## config.mk

```make
export PLATFORM = ihp-sg13g2
export DESIGN_NAME = hazard_scheduler
export DESIGN_NICKNAME = d
export VERILOG_FILES = /design/src/rtl/hazard_scheduler.sv
export SDC_FILE = /design/constraint.sdc
export NUM_CORES = 1
export LEC_CHECK = 0
export BUFFER_PORTS_ARGS = -buffer_cell sg13g2_buf_2
export CAP_MARGIN = 10
export CORE_MARGIN = 20
export CORE_UTILIZATION = 35
export CTS_CLUSTER_SIZE = 8
export DETAILED_ROUTE_END_ITERATION = 8
export HOLD_SLACK_MARGIN = 0.08
export PLACE_DENSITY_LB_ADDON = 0.05
export SETUP_SLACK_MARGIN = 0.3
export SYNTH_ARGS = -nofsm -noshare
export SYNTH_HDL_FRONTEND = slang
export SYNTH_SLANG_ARGS = --single-unit
```

## constraint.sdc

```tcl
create_clock -name clk -period 3.9 [get_ports clk]
set_input_delay 0.78 -clock clk [delete_from_list [all_inputs] [get_ports clk]]
set_output_delay 0.78 -clock clk [all_outputs]
set_load 0.01 [all_outputs]
```

## src/rtl/hazard_scheduler.sv

```systemverilog
// Issue control between decode and execute: a shift-register scoreboard of
// in-flight register writes detects RAW hazards, a small branch FSM holds
// fetch until the branch resolves and flushes when it is taken, and a
// saturating counter records cycles in which a valid instruction was held.
module hazard_scheduler #(
  parameter int STAGES = 3,
  parameter int CNT_W  = 16
) (
  input  logic             clk,
  input  logic             n_rst,
  input  logic             d_valid,
  input  logic [7:0]       d_addr_a,
  input  logic [7:0]       d_addr_b,
  input  logic             d_regwrite,
  input  logic [7:0]       d_write_addr,
  input  logic             d_branch,
  input  logic             br_resolve,
  input  logic             br_taken,
  output logic             issue,
  output logic             halt_fetch,
  output logic             halt_decode,
  output logic             flush,
  output logic [CNT_W-1:0] stall_count
);

  typedef enum logic [1:0] {
    S_IDLE    = 2'd0,
    S_BR_WAIT = 2'd1,
    S_FLUSH   = 2'd2
  } state_t;

  state_t state;
  state_t state_next;

  logic [STAGES-1:0] sb_valid;
  logic [7:0]        sb_wa [STAGES];
  logic              raw_hazard;

  // A source operand collides with any write still in flight; register 0 is
  // treated like every other register.
  always_comb begin
    raw_hazard = 1'b0;
    for (int i = 0; i < STAGES; i++) begin
      if (sb_valid[i] && ((sb_wa[i] == d_addr_a) || (sb_wa[i] == d_addr_b))) begin
        raw_hazard = 1'b1;
      end
    end
  end

  // Scoreboard shifts every cycle; entry 0 takes the issuing write or a bubble.
  always_ff @(posedge clk or negedge n_rst) begin
    if (!n_rst) begin
      sb_valid <= '0;
      for (int i = 0; i < STAGES; i++) begin
        sb_wa[i] <= '0;
      end
    end else begin
      for (int i = STAGES - 1; i > 0; i--) begin
        sb_valid[i] <= sb_valid[i-1];
        sb_wa[i]    <= sb_wa[i-1];
      end
      sb_valid[0] <= issue & d_regwrite;
      sb_wa[0]    <= d_write_addr;
    end
  end

  // Branch state register.
  always_ff @(posedge clk or negedge n_rst) begin
    if (!n_rst) begin
      state <= S_IDLE;
    end else begin
      state <= state_next;
    end
  end

  // Next-state and control outputs; flush and the FLUSH-cycle fetch release
  // are decoded from the registered state only, so they cannot glitch.
  always_comb begin
    state_next  = state;
    issue       = 1'b0;
    flush       = 1'b0;
    halt_decode = 1'b0;
    halt_fetch  = 1'b0;
    case (state)
      S_IDLE: begin
        issue = d_valid & ~raw_hazard;
        if (issue && d_branch) begin
          state_next = S_BR_WAIT;
        end
      end
      S_BR_WAIT: begin
        if (br_resolve) begin
          state_next = br_taken ? S_FLUSH : S_IDLE;
        end
      end
      S_FLUSH: begin
        flush      = 1'b1;
        state_next = S_IDLE;
      end
      default: begin
        state_next = S_IDLE;
      end
    endcase
    halt_decode = (d_valid & ~issue) | (state == S_BR_WAIT);
    if (state == S_FLUSH) begin
      halt_fetch = 1'b0;
    end else begin
      halt_fetch = halt_decode | (state == S_BR_WAIT) | (issue & d_branch);
    end
  end

  // Saturating count of cycles where decode held a valid instruction that
  // did not issue.
  always_ff @(posedge clk or negedge n_rst) begin
    if (!n_rst) begin
      stall_count <= '0;
    end else if (d_valid && !issue && (stall_count != {CNT_W{1'b1}})) begin
      stall_count <= stall_count + {{(CNT_W-1){1'b0}}, 1'b1};
    end
  end

endmodule

```

## Word-level counts from Yosys, hierarchy flattened

Cells that the tools add are included.

- Add/subtract/negate cells: 1
- Eq/ne operators: 11
- Mux-type cells: 10
- Bitwise logic cells: 9
- Reductions and logical operators: 12

Operator list:

| kind | number |
|---|---|
| == test 8 bit | 6 |
| adder 16 x 1 -> 16 bit, second input constant | 1 |
| inequality test 16 bit, second input constant | 1 |
| logical AND 1 bit | 6 |
| 2-to-1 mux 1 bit | 6 |
| 2-to-1 mux 2 bit | 3 |
| bitwise AND 1 bit | 4 |
| inequality test 2 bit, second input constant | 2 |
| one-hot mux 2 bit (2 select lines) | 1 |
| logical OR 1 bit | 3 |
| bitwise OR 1 bit | 3 |
| == test 2 x 1 -> 1 bit, second input constant | 1 |
| == test 2 bit, second input constant | 1 |
| logical NOT 2 bit | 1 |
| inverter 1 bit | 2 |
| AND reduction 2 bit | 1 |
| logical NOT 1 bit | 1 |

- Flip-flop bits (word level): 45
- Input bits: 31
- Output and inout port bits: 20
- Logic and storage cells: 49

## Longest topological paths before layout

Gate-level depths: netlist of the first run.

- Word-level depth: 15
- Depth in mapped cells: 9
- Gate-level depth less buffers: 7

## Worst setup path after synthesis of the first run

OpenSTA, ideal clock, no wires.

- Path kind: input-to-output
- Start: input d_addr_b[7]
- End: output halt_decode
- Data arrival time: 1571 ps
- Data required time: 3120 ps
- Setup slack: 1549 ps
- Stages on the path: 8
- Buffers on the path: 2
- Cells stage by stage: xor2_1 nor4_1 a22oi_1 nand2b_1 nand4_1 buf_2 buf_8 a21o_1

- Longest elaborated chain between the ends: 12
- Elaborated cells on any way between the ends: 18
- Classes of those cells: eq/ne (3); mux (4); bitwise (5); reduce/logical (6)

Ends and longest elaborated chain:

| what | RTL line | text |
|---|---|---|
| start: declaration | 13 | `input logic [7:0] d_addr_b,` |
| == test 8 bit | 44 | `if (sb_valid[i] && ((sb_wa[i] == d_addr_a) \|\| (sb_wa[i] == d_addr_b))) begin` |
| logical OR 1 bit | 44 |  |
| logical AND 1 bit | 44 |  |
| 2-to-1 mux 1 bit (2 in series) | 44 |  |
| 2-to-1 mux 1 bit (*) | 44 |  |
| inverter 1 bit (*) | 86 | `issue = d_valid & ~raw_hazard;` |
| bitwise AND 1 bit (*) | 86 |  |
| 2-to-1 mux 1 bit (*) | 84 | `case (state)` |
| inverter 1 bit (*) | 104 | `halt_decode = (d_valid & ~issue) \| (state == S_BR_WAIT);` |
| bitwise AND 1 bit (*) | 104 |  |
| bitwise OR 1 bit (*) | 104 |  |
| end: declaration | 21 | `output logic halt_decode,` |

Mark *: on every way between the ends. The rest lies on a longest branch, timed or not.

## Worst setup path after layout of the first run

- Start: input d_addr_b[0]
- End: output halt_decode

Same word-level chain as after synthesis.

==> qor.csv, run 1 <==
metric;value;unit
number of diodes;0;
kind of critical path;input port to primary output;
Hold-fix buffers, CTS;0;
most common cell in the netlist;sg13g2_xor2_1;
total leakage power;413;nW
largest fanout on the critical path;6;
count of buffers from port buffering;50;
Std-Cell Core Area;10800;sq um
Final Hold Fails;0;
Metal2 Routed Length;3950;um
Avg Synthesized Cell Area;21.1;sq um
remaining antenna violation count after routing;0;
vias in the first global route;1665;
Peak supply drop;1.85;mV
deepest level of the CTS H-tree;3;
class of the tightest hold or removal check;register to register;
starting density of the core;36.5;%
WL final;7070;um
final setup fails;0;
capture instance of the worst register-to-register path;stall_count[3];
crit path time final;2630;ps
area share of the largest cell type after synthesis;55.8;%
clock latency on the worst-skew pair;220;ps
Tap Count;0;
router iterations before antenna repair;4;
hold-critical path depth;0;
Max Slew Vio Count;0;
post-synthesis cell area;3950;sq um
max_cap viols;0;
Post-Syn Nets;218;
P&R area growth vs syn;14.9;%
sum of net half-perimeters after detailed placement;5730;um
first-pass GRT wire length;10900;um
post-cts sizing count;0;
initial antenna violation count;0;
Area after DPL;4390;sq um
sequential-to-total area share from yosys stat;55.8;%
hold path endpoint;sb_valid[2];
top post-synthesis cells by area;sg13g2_dfrbpq_1 56%, sg13g2_xor2_1 18%, sg13g2_nand4_1 4.4%;
synthesized netlist cell count;187;
placed cell count;242;
distinct cell type count of the synthesized netlist;23;
grt ovf;0;
reg-to-reg startpoint;stall_count[0];
worst slack after detailed placement;1240;ps
horizontal die dimension;146;um
worst-case clock buffer depth;2;
Max Clock Skew;2.83;ps
maximum number of pins on one net before global-route repair;9;
pins over their fanout limit;0;
Hold Crit Start;sb_valid[1];
weighted congestion reported at the end of routability-driven placement;0.515;
# IOs;51;
post-detailed-route DRC marker count;0;
final std cell area, no fill;4540;sq um
synthesized flop and latch total;45;
number of cells on the worst reg-to-reg path;8;
die outline area;21400;sq um
number of core rows;27;
TritonCTS clock tree;done;
unrepaired setup endpoints after global routing;false;
number of buffers created by CTS;9;
reg2reg setup slack;2280;ps
Metal4 Routed Length;0;um
total number of vias;1464;
slew of the pin with the lowest slew margin;313;ps
final instance count without filler cells;254;
arrival time of data at the critical path endpoint;1850;ps
CTS Root Cell;sg13g2_buf_4;
wire length per cell;27.8;um
Metal3 wire length;3120;um
# Post-CTS Setup Buffers;0;
cell type contributing the most total cell area after synthesis;sg13g2_dfrbpq_1;
result of the run;finished, final reports clean;
worst hold slack;226;ps
CP startpoint kind;input port;
post-route worst setup slack;1270;ps
final cycle utilization of the critical path;67.5;%
vias per std cell;5.76;
power density over the cells;216;nW/um^2
Post-Route Setup TNS;0;ps
Reg clk slew, reported paths;40;ps
most used flip-flop cell after synthesis;sg13g2_dfrbpq_1;
fraction of layout instances using a drive strength above 1;23.6;%
relative slew slack;87.5;%
top cells by count, synth;49 x sg13g2_xor2_1, 45 x sg13g2_dfrbpq_1, 16 x sg13g2_nand4_1, 12 x sg13g2_nor4_1, 12 x sg13g2_xnor2_1;
Highest Clock Rate;380;MHz
GRT Overall Usage;4.71;%
y dimension of the die;146;um
synth warn;1;
required arrival time at the worst endpoint;3120;ps
Iter 0 DRT Violations;57;
Final nets;284;
crit path capture type;primary output;
Num Clock Sinks;45;
kinds of logic after synthesis:
family                 synth area share [%]
AND/OR/NAND/NOR                        15.7
flip-flops                             55.8
AO/OA/AOI/OAI                          2.29
buffers and inverters                  2.89
XOR/XNOR                               22.4
multiplexers                          0.918
critical path, cell delays in order:
cell and delay, ps:
sg13g2_buf_2 80, sg13g2_xor2_1 140, sg13g2_nor4_1 70, sg13g2_a22oi_1 110
sg13g2_nand2b_1 110, sg13g2_nand4_1 290, sg13g2_a21o_1 190, sg13g2_buf_2 80
metal layers:
layer   track usage (%)  vias up  share of wire (%)
Metal3             7.79        0                 44
Metal1                -      822                  -
Metal4                0        0                  0
Metal2             11.5      642                 56
Metal5                0        -                  0
worst max-delay path by stage:
stage                            from  slack, ps  cells after the start           to
after floorplan           d_addr_b[7]       1550                      8  halt_decode
after global placement    d_addr_b[0]       1250                      8  halt_decode
after detailed placement  d_addr_b[0]       1240                      8  halt_decode
after CTS                 d_addr_b[0]       1240                      8  halt_decode
after global routing      d_addr_b[1]       1120                      8  halt_decode
final                     d_addr_b[0]       1270                      8  halt_decode
where the power goes:
part | switching [mW] | internal (mW) | total [mW]
registers | 0.0251 | 0.660 | 0.685
clock network | 0.0986 | 0.0871 | 0.186
logic | 0.0536 | 0.0571 | 0.111
total | 0.177 | 0.804 | 0.982
state kept, by name, indices dropped and copies added, names as in the netlist:
register     flops
state            2
sb_valid         3
stall_count     16
sb_wa           24
stage by stage:
step / utilization (%) / power (mW)
2_1_floorplan: - / 0.750
6_report: 41.9 / 0.982
3_5_place_dp: 40.6 / 0.806
4_1_cts: 41.9 / 0.993
3_3_place_gp: 40.6 / 0.808
5_1_grt: 41.9 / 1.02
cells in the final DEF (no fill, tap or decap):
cell type        netlist  routed
sg13g2_nand2_1         3       3
sg13g2_dfrbpq_1       45      45
sg13g2_xnor2_1        12      12
sg13g2_nand2b_1        7       7
sg13g2_nor2_1          5       5
sg13g2_nand4_1        16      16
sg13g2_nor4_1         12      12
sg13g2_o21ai_1         5       5
sg13g2_a22oi_1         3       3
sg13g2_buf_1           1      11
sg13g2_a21o_1          1       1
sg13g2_and2_1          5       5
sg13g2_nor2b_1         1       1
sg13g2_buf_4           2       9
sg13g2_and4_1          4       4
sg13g2_nand3_1         3       3
sg13g2_xor2_1         49      49
sg13g2_mux2_1          2       2
sg13g2_and3_1          3       3
sg13g2_and4_2          1       1
sg13g2_buf_2           1      50
sg13g2_inv_1           4       7
area by class of cell:
class | instances | area [sq um]
Clock buffer | 9 | 131
Fill cell | 670 | 6290
Clock inverter | 3 | 16.3
Inverter | 4 | 21.8
Timing Repair Buffer | 61 | 533
Multi-Input combinational cell | 132 | 1630
Sequential cell | 45 | 2200
(Power assumes the default switching activity.)
==> run 2, diff against run 1 <==
Clock period 3.9 ns to 2.45 ns, I/O delays scaled along.
==> run 2 against run 1 <==
Sequential share of layout area decreased by 0.078 points; utilization increased by 0.067 points; combinational power increased by 62%; via count increased by 1.2%; highest routed layer is now Metal4.
==> qor.csv, run 2 (synthesis gave the netlist of run 1 again) <==
metric;value;unit
P&R area growth vs syn;15.1;%
deepest level of the CTS H-tree;3;
CP Cell Sequence;buf_2, xor2_1, nor4_1, a22oi_1, nand2b_1, nand4_1, nor2_1, o21ai_1, buf_2;
crit path time final;1960;ps
worst hold slack;219;ps
count of buffers from port buffering;50;
router iterations before antenna repair;4;
Post-Route Setup TNS;0;ps
total leakage power;410;nW
TritonCTS clock tree;done;
sum of net half-perimeters after detailed placement;5900;um
Std-Cell Core Area;10800;sq um
starting density of the core;36.5;%
Hold-fix buffers, CTS;0;
Tap Count;0;
hold-critical path depth;0;
wire length per cell;28.4;um
final setup fails;0;
clock latency on the worst-skew pair;230;ps
Iter 0 DRT Violations;78;
worst-case clock buffer depth;2;
horizontal die dimension;146;um
first-pass GRT wire length;11200;um
number of cells on the worst reg-to-reg path;8;
Num Clock Sinks;45;
y dimension of the die;146;um
reg-to-reg startpoint;stall_count[0];
hold path endpoint;sb_valid[1];
relative slew slack;84.5;%
WL final;7250;um
# IOs;51;
Top delay family on crit path;simple AND/OR/NAND/NOR gates;
Max Clock Skew;5.33;ps
capture instance of the worst register-to-register path;stall_count[5];
max reg flops;24;
Largest regs;sb_wa x24, stall_count x16, sb_valid x3;
beginning of the critical path;d_addr_a[4];
maximum number of pins on one net before global-route repair;9;
vias per std cell;5.81;
number of buffers created by CTS;9;
required arrival time at the worst endpoint;1960;ps
Hold Crit Start;sb_valid[0];
final instance count without filler cells;255;
power density over the cells;346;nW/um^2
Reg clk slew, reported paths;50;ps
area occupied by multi-input gates;1630;sq um
largest fanout on the critical path;3;
arrival time of data at the critical path endpoint;1470;ps
CTS Root Cell;sg13g2_buf_4;
Highest Clock Rate;510;MHz
Storage cell area;2200;sq um
reg2reg setup slack;770;ps
post-cts sizing count;0;
kind of critical path;input port to primary output;
fraction of layout instances using a drive strength above 1;23.5;%
most numerous cell on the critical path;sg13g2_buf_2;
initial antenna violation count;0;
pins over their fanout limit;0;
remaining antenna violation count after routing;0;
grt ovf;0;
slew of the pin with the lowest slew margin;389;ps
CP startpoint kind;input port;
crit path capture type;primary output;
Final nets;285;
result of the run;finished, final reports clean;
unrepaired setup endpoints after global routing;false;
final cycle utilization of the critical path;80.0;%
post-detailed-route DRC marker count;0;
total number of vias;1481;
number of diodes;0;
class of the tightest hold or removal check;register to register;
commonest non-fill, non-tap cell in the layout;sg13g2_buf_2;
vias in the first global route;1732;
worst path buffer plus inverter count;2;
Slowest-stage cell, CP;sg13g2_nor4_1;
fill count;687;
GRT Overall Usage;4.79;%
# Post-CTS Setup Buffers;0;
Biggest register;sb_wa;
Final Hold Fails;0;
max_cap viols;0;
critical path's largest stage delay;210;ps
highest-count cells in the layout ignoring fill and taps;50 x sg13g2_buf_2, 49 x sg13g2_xor2_1, 45 x sg13g2_dfrbpq_1;
Max Slew Vio Count;0;
die outline area;21400;sq um
Final Total Pwr;1.57;mW
Peak supply drop;2.11;mV
placed cell count;243;
number of core rows;27;
weighted congestion reported at the end of routability-driven placement;0.517;
run 2: cell types whose count changed in the layout (fill, tap and decap cells not counted):
cell and change:
sg13g2_buf_1 +1
run 2: layout make-up:
cell class | count | area share (%)
flip-flops and latches | 45 | 48.5
multi-input cells | 132 | 35.9
repair buffers | 62 | 11.9
clock buffers | 9 | 2.87
inverters | 4 | 0.479
clock inverters | 3 | 0.359
run 2: through the flow:
| stage | cell area (sq um) | worst slack (ps) | util [%] |
|---|---|---|---|
| 5_1_grt | 4550 | 395 | 42.0 |
| 3_3_place_gp | 4400 | 462 | 40.6 |
| 4_1_cts | 4550 | 481 | 42.0 |
| 6_report | 4550 | 491 | 42.0 |
| 2_1_floorplan | 3950 | 679 | - |
| 3_5_place_dp | 4400 | 492 | 40.6 |
run 2: worst reg2reg max path, stage by stage (launching register included):
cell             delay [ps]
sg13g2_dfrbpq_1         240
sg13g2_and4_1           200
sg13g2_and3_1           160
sg13g2_and4_1           250
sg13g2_nand4_1          380
sg13g2_buf_1            160
sg13g2_nand4_1           50
sg13g2_nor2b_1           40
sg13g2_xor2_1            90
run 2: layer usage:
layer	wire length, um	share of wire [%]	track usage, %
Metal2	4000	55	12.0
Metal3	3220	44	7.71
Metal4	23	0.32	0
Metal5	0	0	0
run 2: worst max-delay path by stage:
stage	endpoint	slack (ps)	cells after the start
floorplan	halt_decode	680	8
global placement	halt_fetch	460	9
detailed placement	halt_fetch	490	9
CTS	halt_fetch	480	9
global route	halt_fetch	400	9
finish	halt_fetch	490	9
run 2: power by group:
group | internal (mW) | switching, mW | total, mW
registers | 1.05 | 0.0398 | 1.09
clock network | 0.139 | 0.166 | 0.305
logic | 0.0916 | 0.0879 | 0.180
total | 1.28 | 0.294 | 1.57
==> run 3, diff against run 2 <==
Clock period 2.45 ns to 1.8 ns, I/O delays scaled along.
==> run 3 against run 2 <==
Utilization grew 3.3 points; non-clock buffer count grew 15; clock power grew 34%; worst setup slack lost 360 ps; sequential power grew 38%; flip-flop and latch count is the same; sequential share of layout area shrank 2.8 points; routed wire length grew 2.4%; critical path depth is the same; largest cell class unchanged.
==> qor.csv, run 3 (synthesis gave the netlist of run 1 again) <==
metric;value;unit
TritonCTS clock tree;done;
Metal4 Routed Length;33;um
post-route worst setup slack;135;ps
result of the run;finished, final reports clean;
initial antenna violation count;0;
critical path's largest stage delay;170;ps
Peak supply drop;2.83;mV
Post-Route Setup TNS;0;ps
Metal2 Routed Length;4070;um
vias per std cell;5.78;
final instance count without filler cells;270;
worst-case clock buffer depth;2;
router iterations before antenna repair;4;
hold path endpoint;sb_valid[1];
area occupied by multi-input gates;1710;sq um
Storage cell area;2240;sq um
reg-to-reg startpoint;sb_wa[23];
Final Total Pwr;2.21;mW
kind of critical path;input port to primary output;
fill count;656;
wire length per cell;27.5;um
GRT Overall Usage;4.95;%
CP startpoint kind;input port;
crit path capture type;primary output;
crit path time final;1670;ps
Largest regs;sb_wa x24, stall_count x16, sb_valid x3;
Final Hold Fails;0;
Std-Cell Core Area;10800;sq um
most numerous cell on the critical path;sg13g2_buf_2;
highest-count cells in the layout ignoring fill and taps;52 x sg13g2_buf_2, 49 x sg13g2_xor2_1, 27 x sg13g2_dfrbpq_1;
post-detailed-route DRC marker count;0;
final cycle utilization of the critical path;92.5;%
Iter 0 DRT Violations;54;
clock latency on the worst-skew pair;230;ps
slew of the pin with the lowest slew margin;212;ps
capture instance of the worst register-to-register path;stall_count[12];
Max Slew Vio Count;0;
unrepaired setup endpoints after global routing;true;
deepest level of the CTS H-tree;3;
horizontal die dimension;146;um
# IOs;51;
number of buffers created by CTS;9;
placed cell count;245;
vias in the first global route;1759;
reg2reg setup slack;210;ps
class of the tightest hold or removal check;register to register;
number of diodes;0;
hold-critical path depth;0;
total leakage power;396;nW
Slowest-stage cell, CP;sg13g2_nor4_2;
arrival time of data at the critical path endpoint;1310;ps
weighted congestion reported at the end of routability-driven placement;0.513;
CTS Root Cell;sg13g2_buf_4;
fraction of layout instances using a drive strength above 1;35.2;%
largest fanout on the critical path;3;
max reg flops;24;
required arrival time at the worst endpoint;1440;ps
Metal3 wire length;3310;um
number of cells on the worst reg-to-reg path;13;
count of buffers from port buffering;50;
CP Cell Sequence;buf_2, xor2_1, nor4_2, a22oi_1, nand2b_1, nand4_1, nor2_1, o21ai_1, buf_2;
Tap Count;0;
Biggest register;sb_wa;
Highest Clock Rate;601;MHz
WL final;7420;um
worst hold slack;208;ps
max_cap viols;0;
Final nets;300;
Num Clock Sinks;45;
P&R area growth vs syn;24.0;%
die outline area;21400;sq um
starting density of the core;36.5;%
relative slew slack;91.5;%
top routing layer in use;Metal4;
pins over their fanout limit;0;
power density over the cells;450;nW/um^2
Max Clock Skew;7.08;ps
final setup fails;0;
maximum number of pins on one net before global-route repair;9;
total number of vias;1560;
Hold Crit Start;sb_valid[0];
commonest non-fill, non-tap cell in the layout;sg13g2_buf_2;
number of core rows;27;
y dimension of the die;146;um
remaining antenna violation count after routing;0;
first-pass GRT wire length;11600;um
worst slack after detailed placement;94.4;ps
grt ovf;0;
Reg clk slew, reported paths;40;ps
sum of net half-perimeters after detailed placement;5890;um
## run 3: changes by cell type in the layout (fill, tap and decap cells not counted), moves of 3 or more
| cell | before | now |
|---|---|---|
| sg13g2_dfrbpq_1 | 45 | 27 |
| sg13g2_dfrbpq_2 | 0 | 18 |
| sg13g2_buf_1 | 12 | 19 |
| sg13g2_nor4_1 | 12 | 6 |
| sg13g2_buf_8 | 0 | 3 |
| sg13g2_nor4_2 | 0 | 6 |
## run 3: worst max-delay path, delay by kind of cell
kind / cells / cell delay (ps)
simple gates: 4 / 440
compound gates: 2 / 200
buf+inv: 2 / 190
xor+xnor: 1 / 120
## run 3: cell type report
type | count | share of cell area [%]
clock buffer | 9 | 2.67
sequential | 45 | 45.6
multi-input combinational | 132 | 34.9
clock inverter | 3 | 0.333
inverter | 4 | 0.444
timing repair buffer | 77 | 16.0
## run 3: timing repair
item,CTS,global route
hold buffers,0,0
pin swaps,11,21
resized for setup,19,20
setup buffers,5,8
cloned,0,0
endpoints found under the setup margin,8,19
## run 3: report_power, final
part / total [mW] / switching [mW] / internal (mW)
Clock: 0.408 / 0.219 / 0.189
Combinational: 0.302 / 0.131 / 0.171
Sequential: 1.50 / 0.0540 / 1.44
Total: 2.21 / 0.404 / 1.80
## run 3: worst max path at each step
| stage | from | endpoint | cells after the start |
|---|---|---|---|
| finish | d_addr_a[6] | halt_fetch | 9 |
| global route | sb_wa[17] | halt_fetch | 8 |
| CTS | sb_wa[2] | halt_fetch | 8 |
| detailed placement | d_addr_a[7] | halt_fetch | 9 |
| global placement | d_addr_b[2] | halt_decode | 8 |
| floorplan | d_addr_b[7] | halt_decode | 8 |
## run 3: through the flow
stage	cell area [sq um]	utilization, %
floorplan	3950	-
global placement	4430	40.9
detailed placement	4430	40.9
CTS	4730	43.7
global route	4900	45.3
finish	4900	45.3
## run 3: layer usage
layer | global-route usage (%) | up-vias
Metal4 | 0 | 0
Metal5 | 0 | -
Metal2 | 12.2 | 705
Metal3 | 8.07 | 3
Metal1 | - | 852
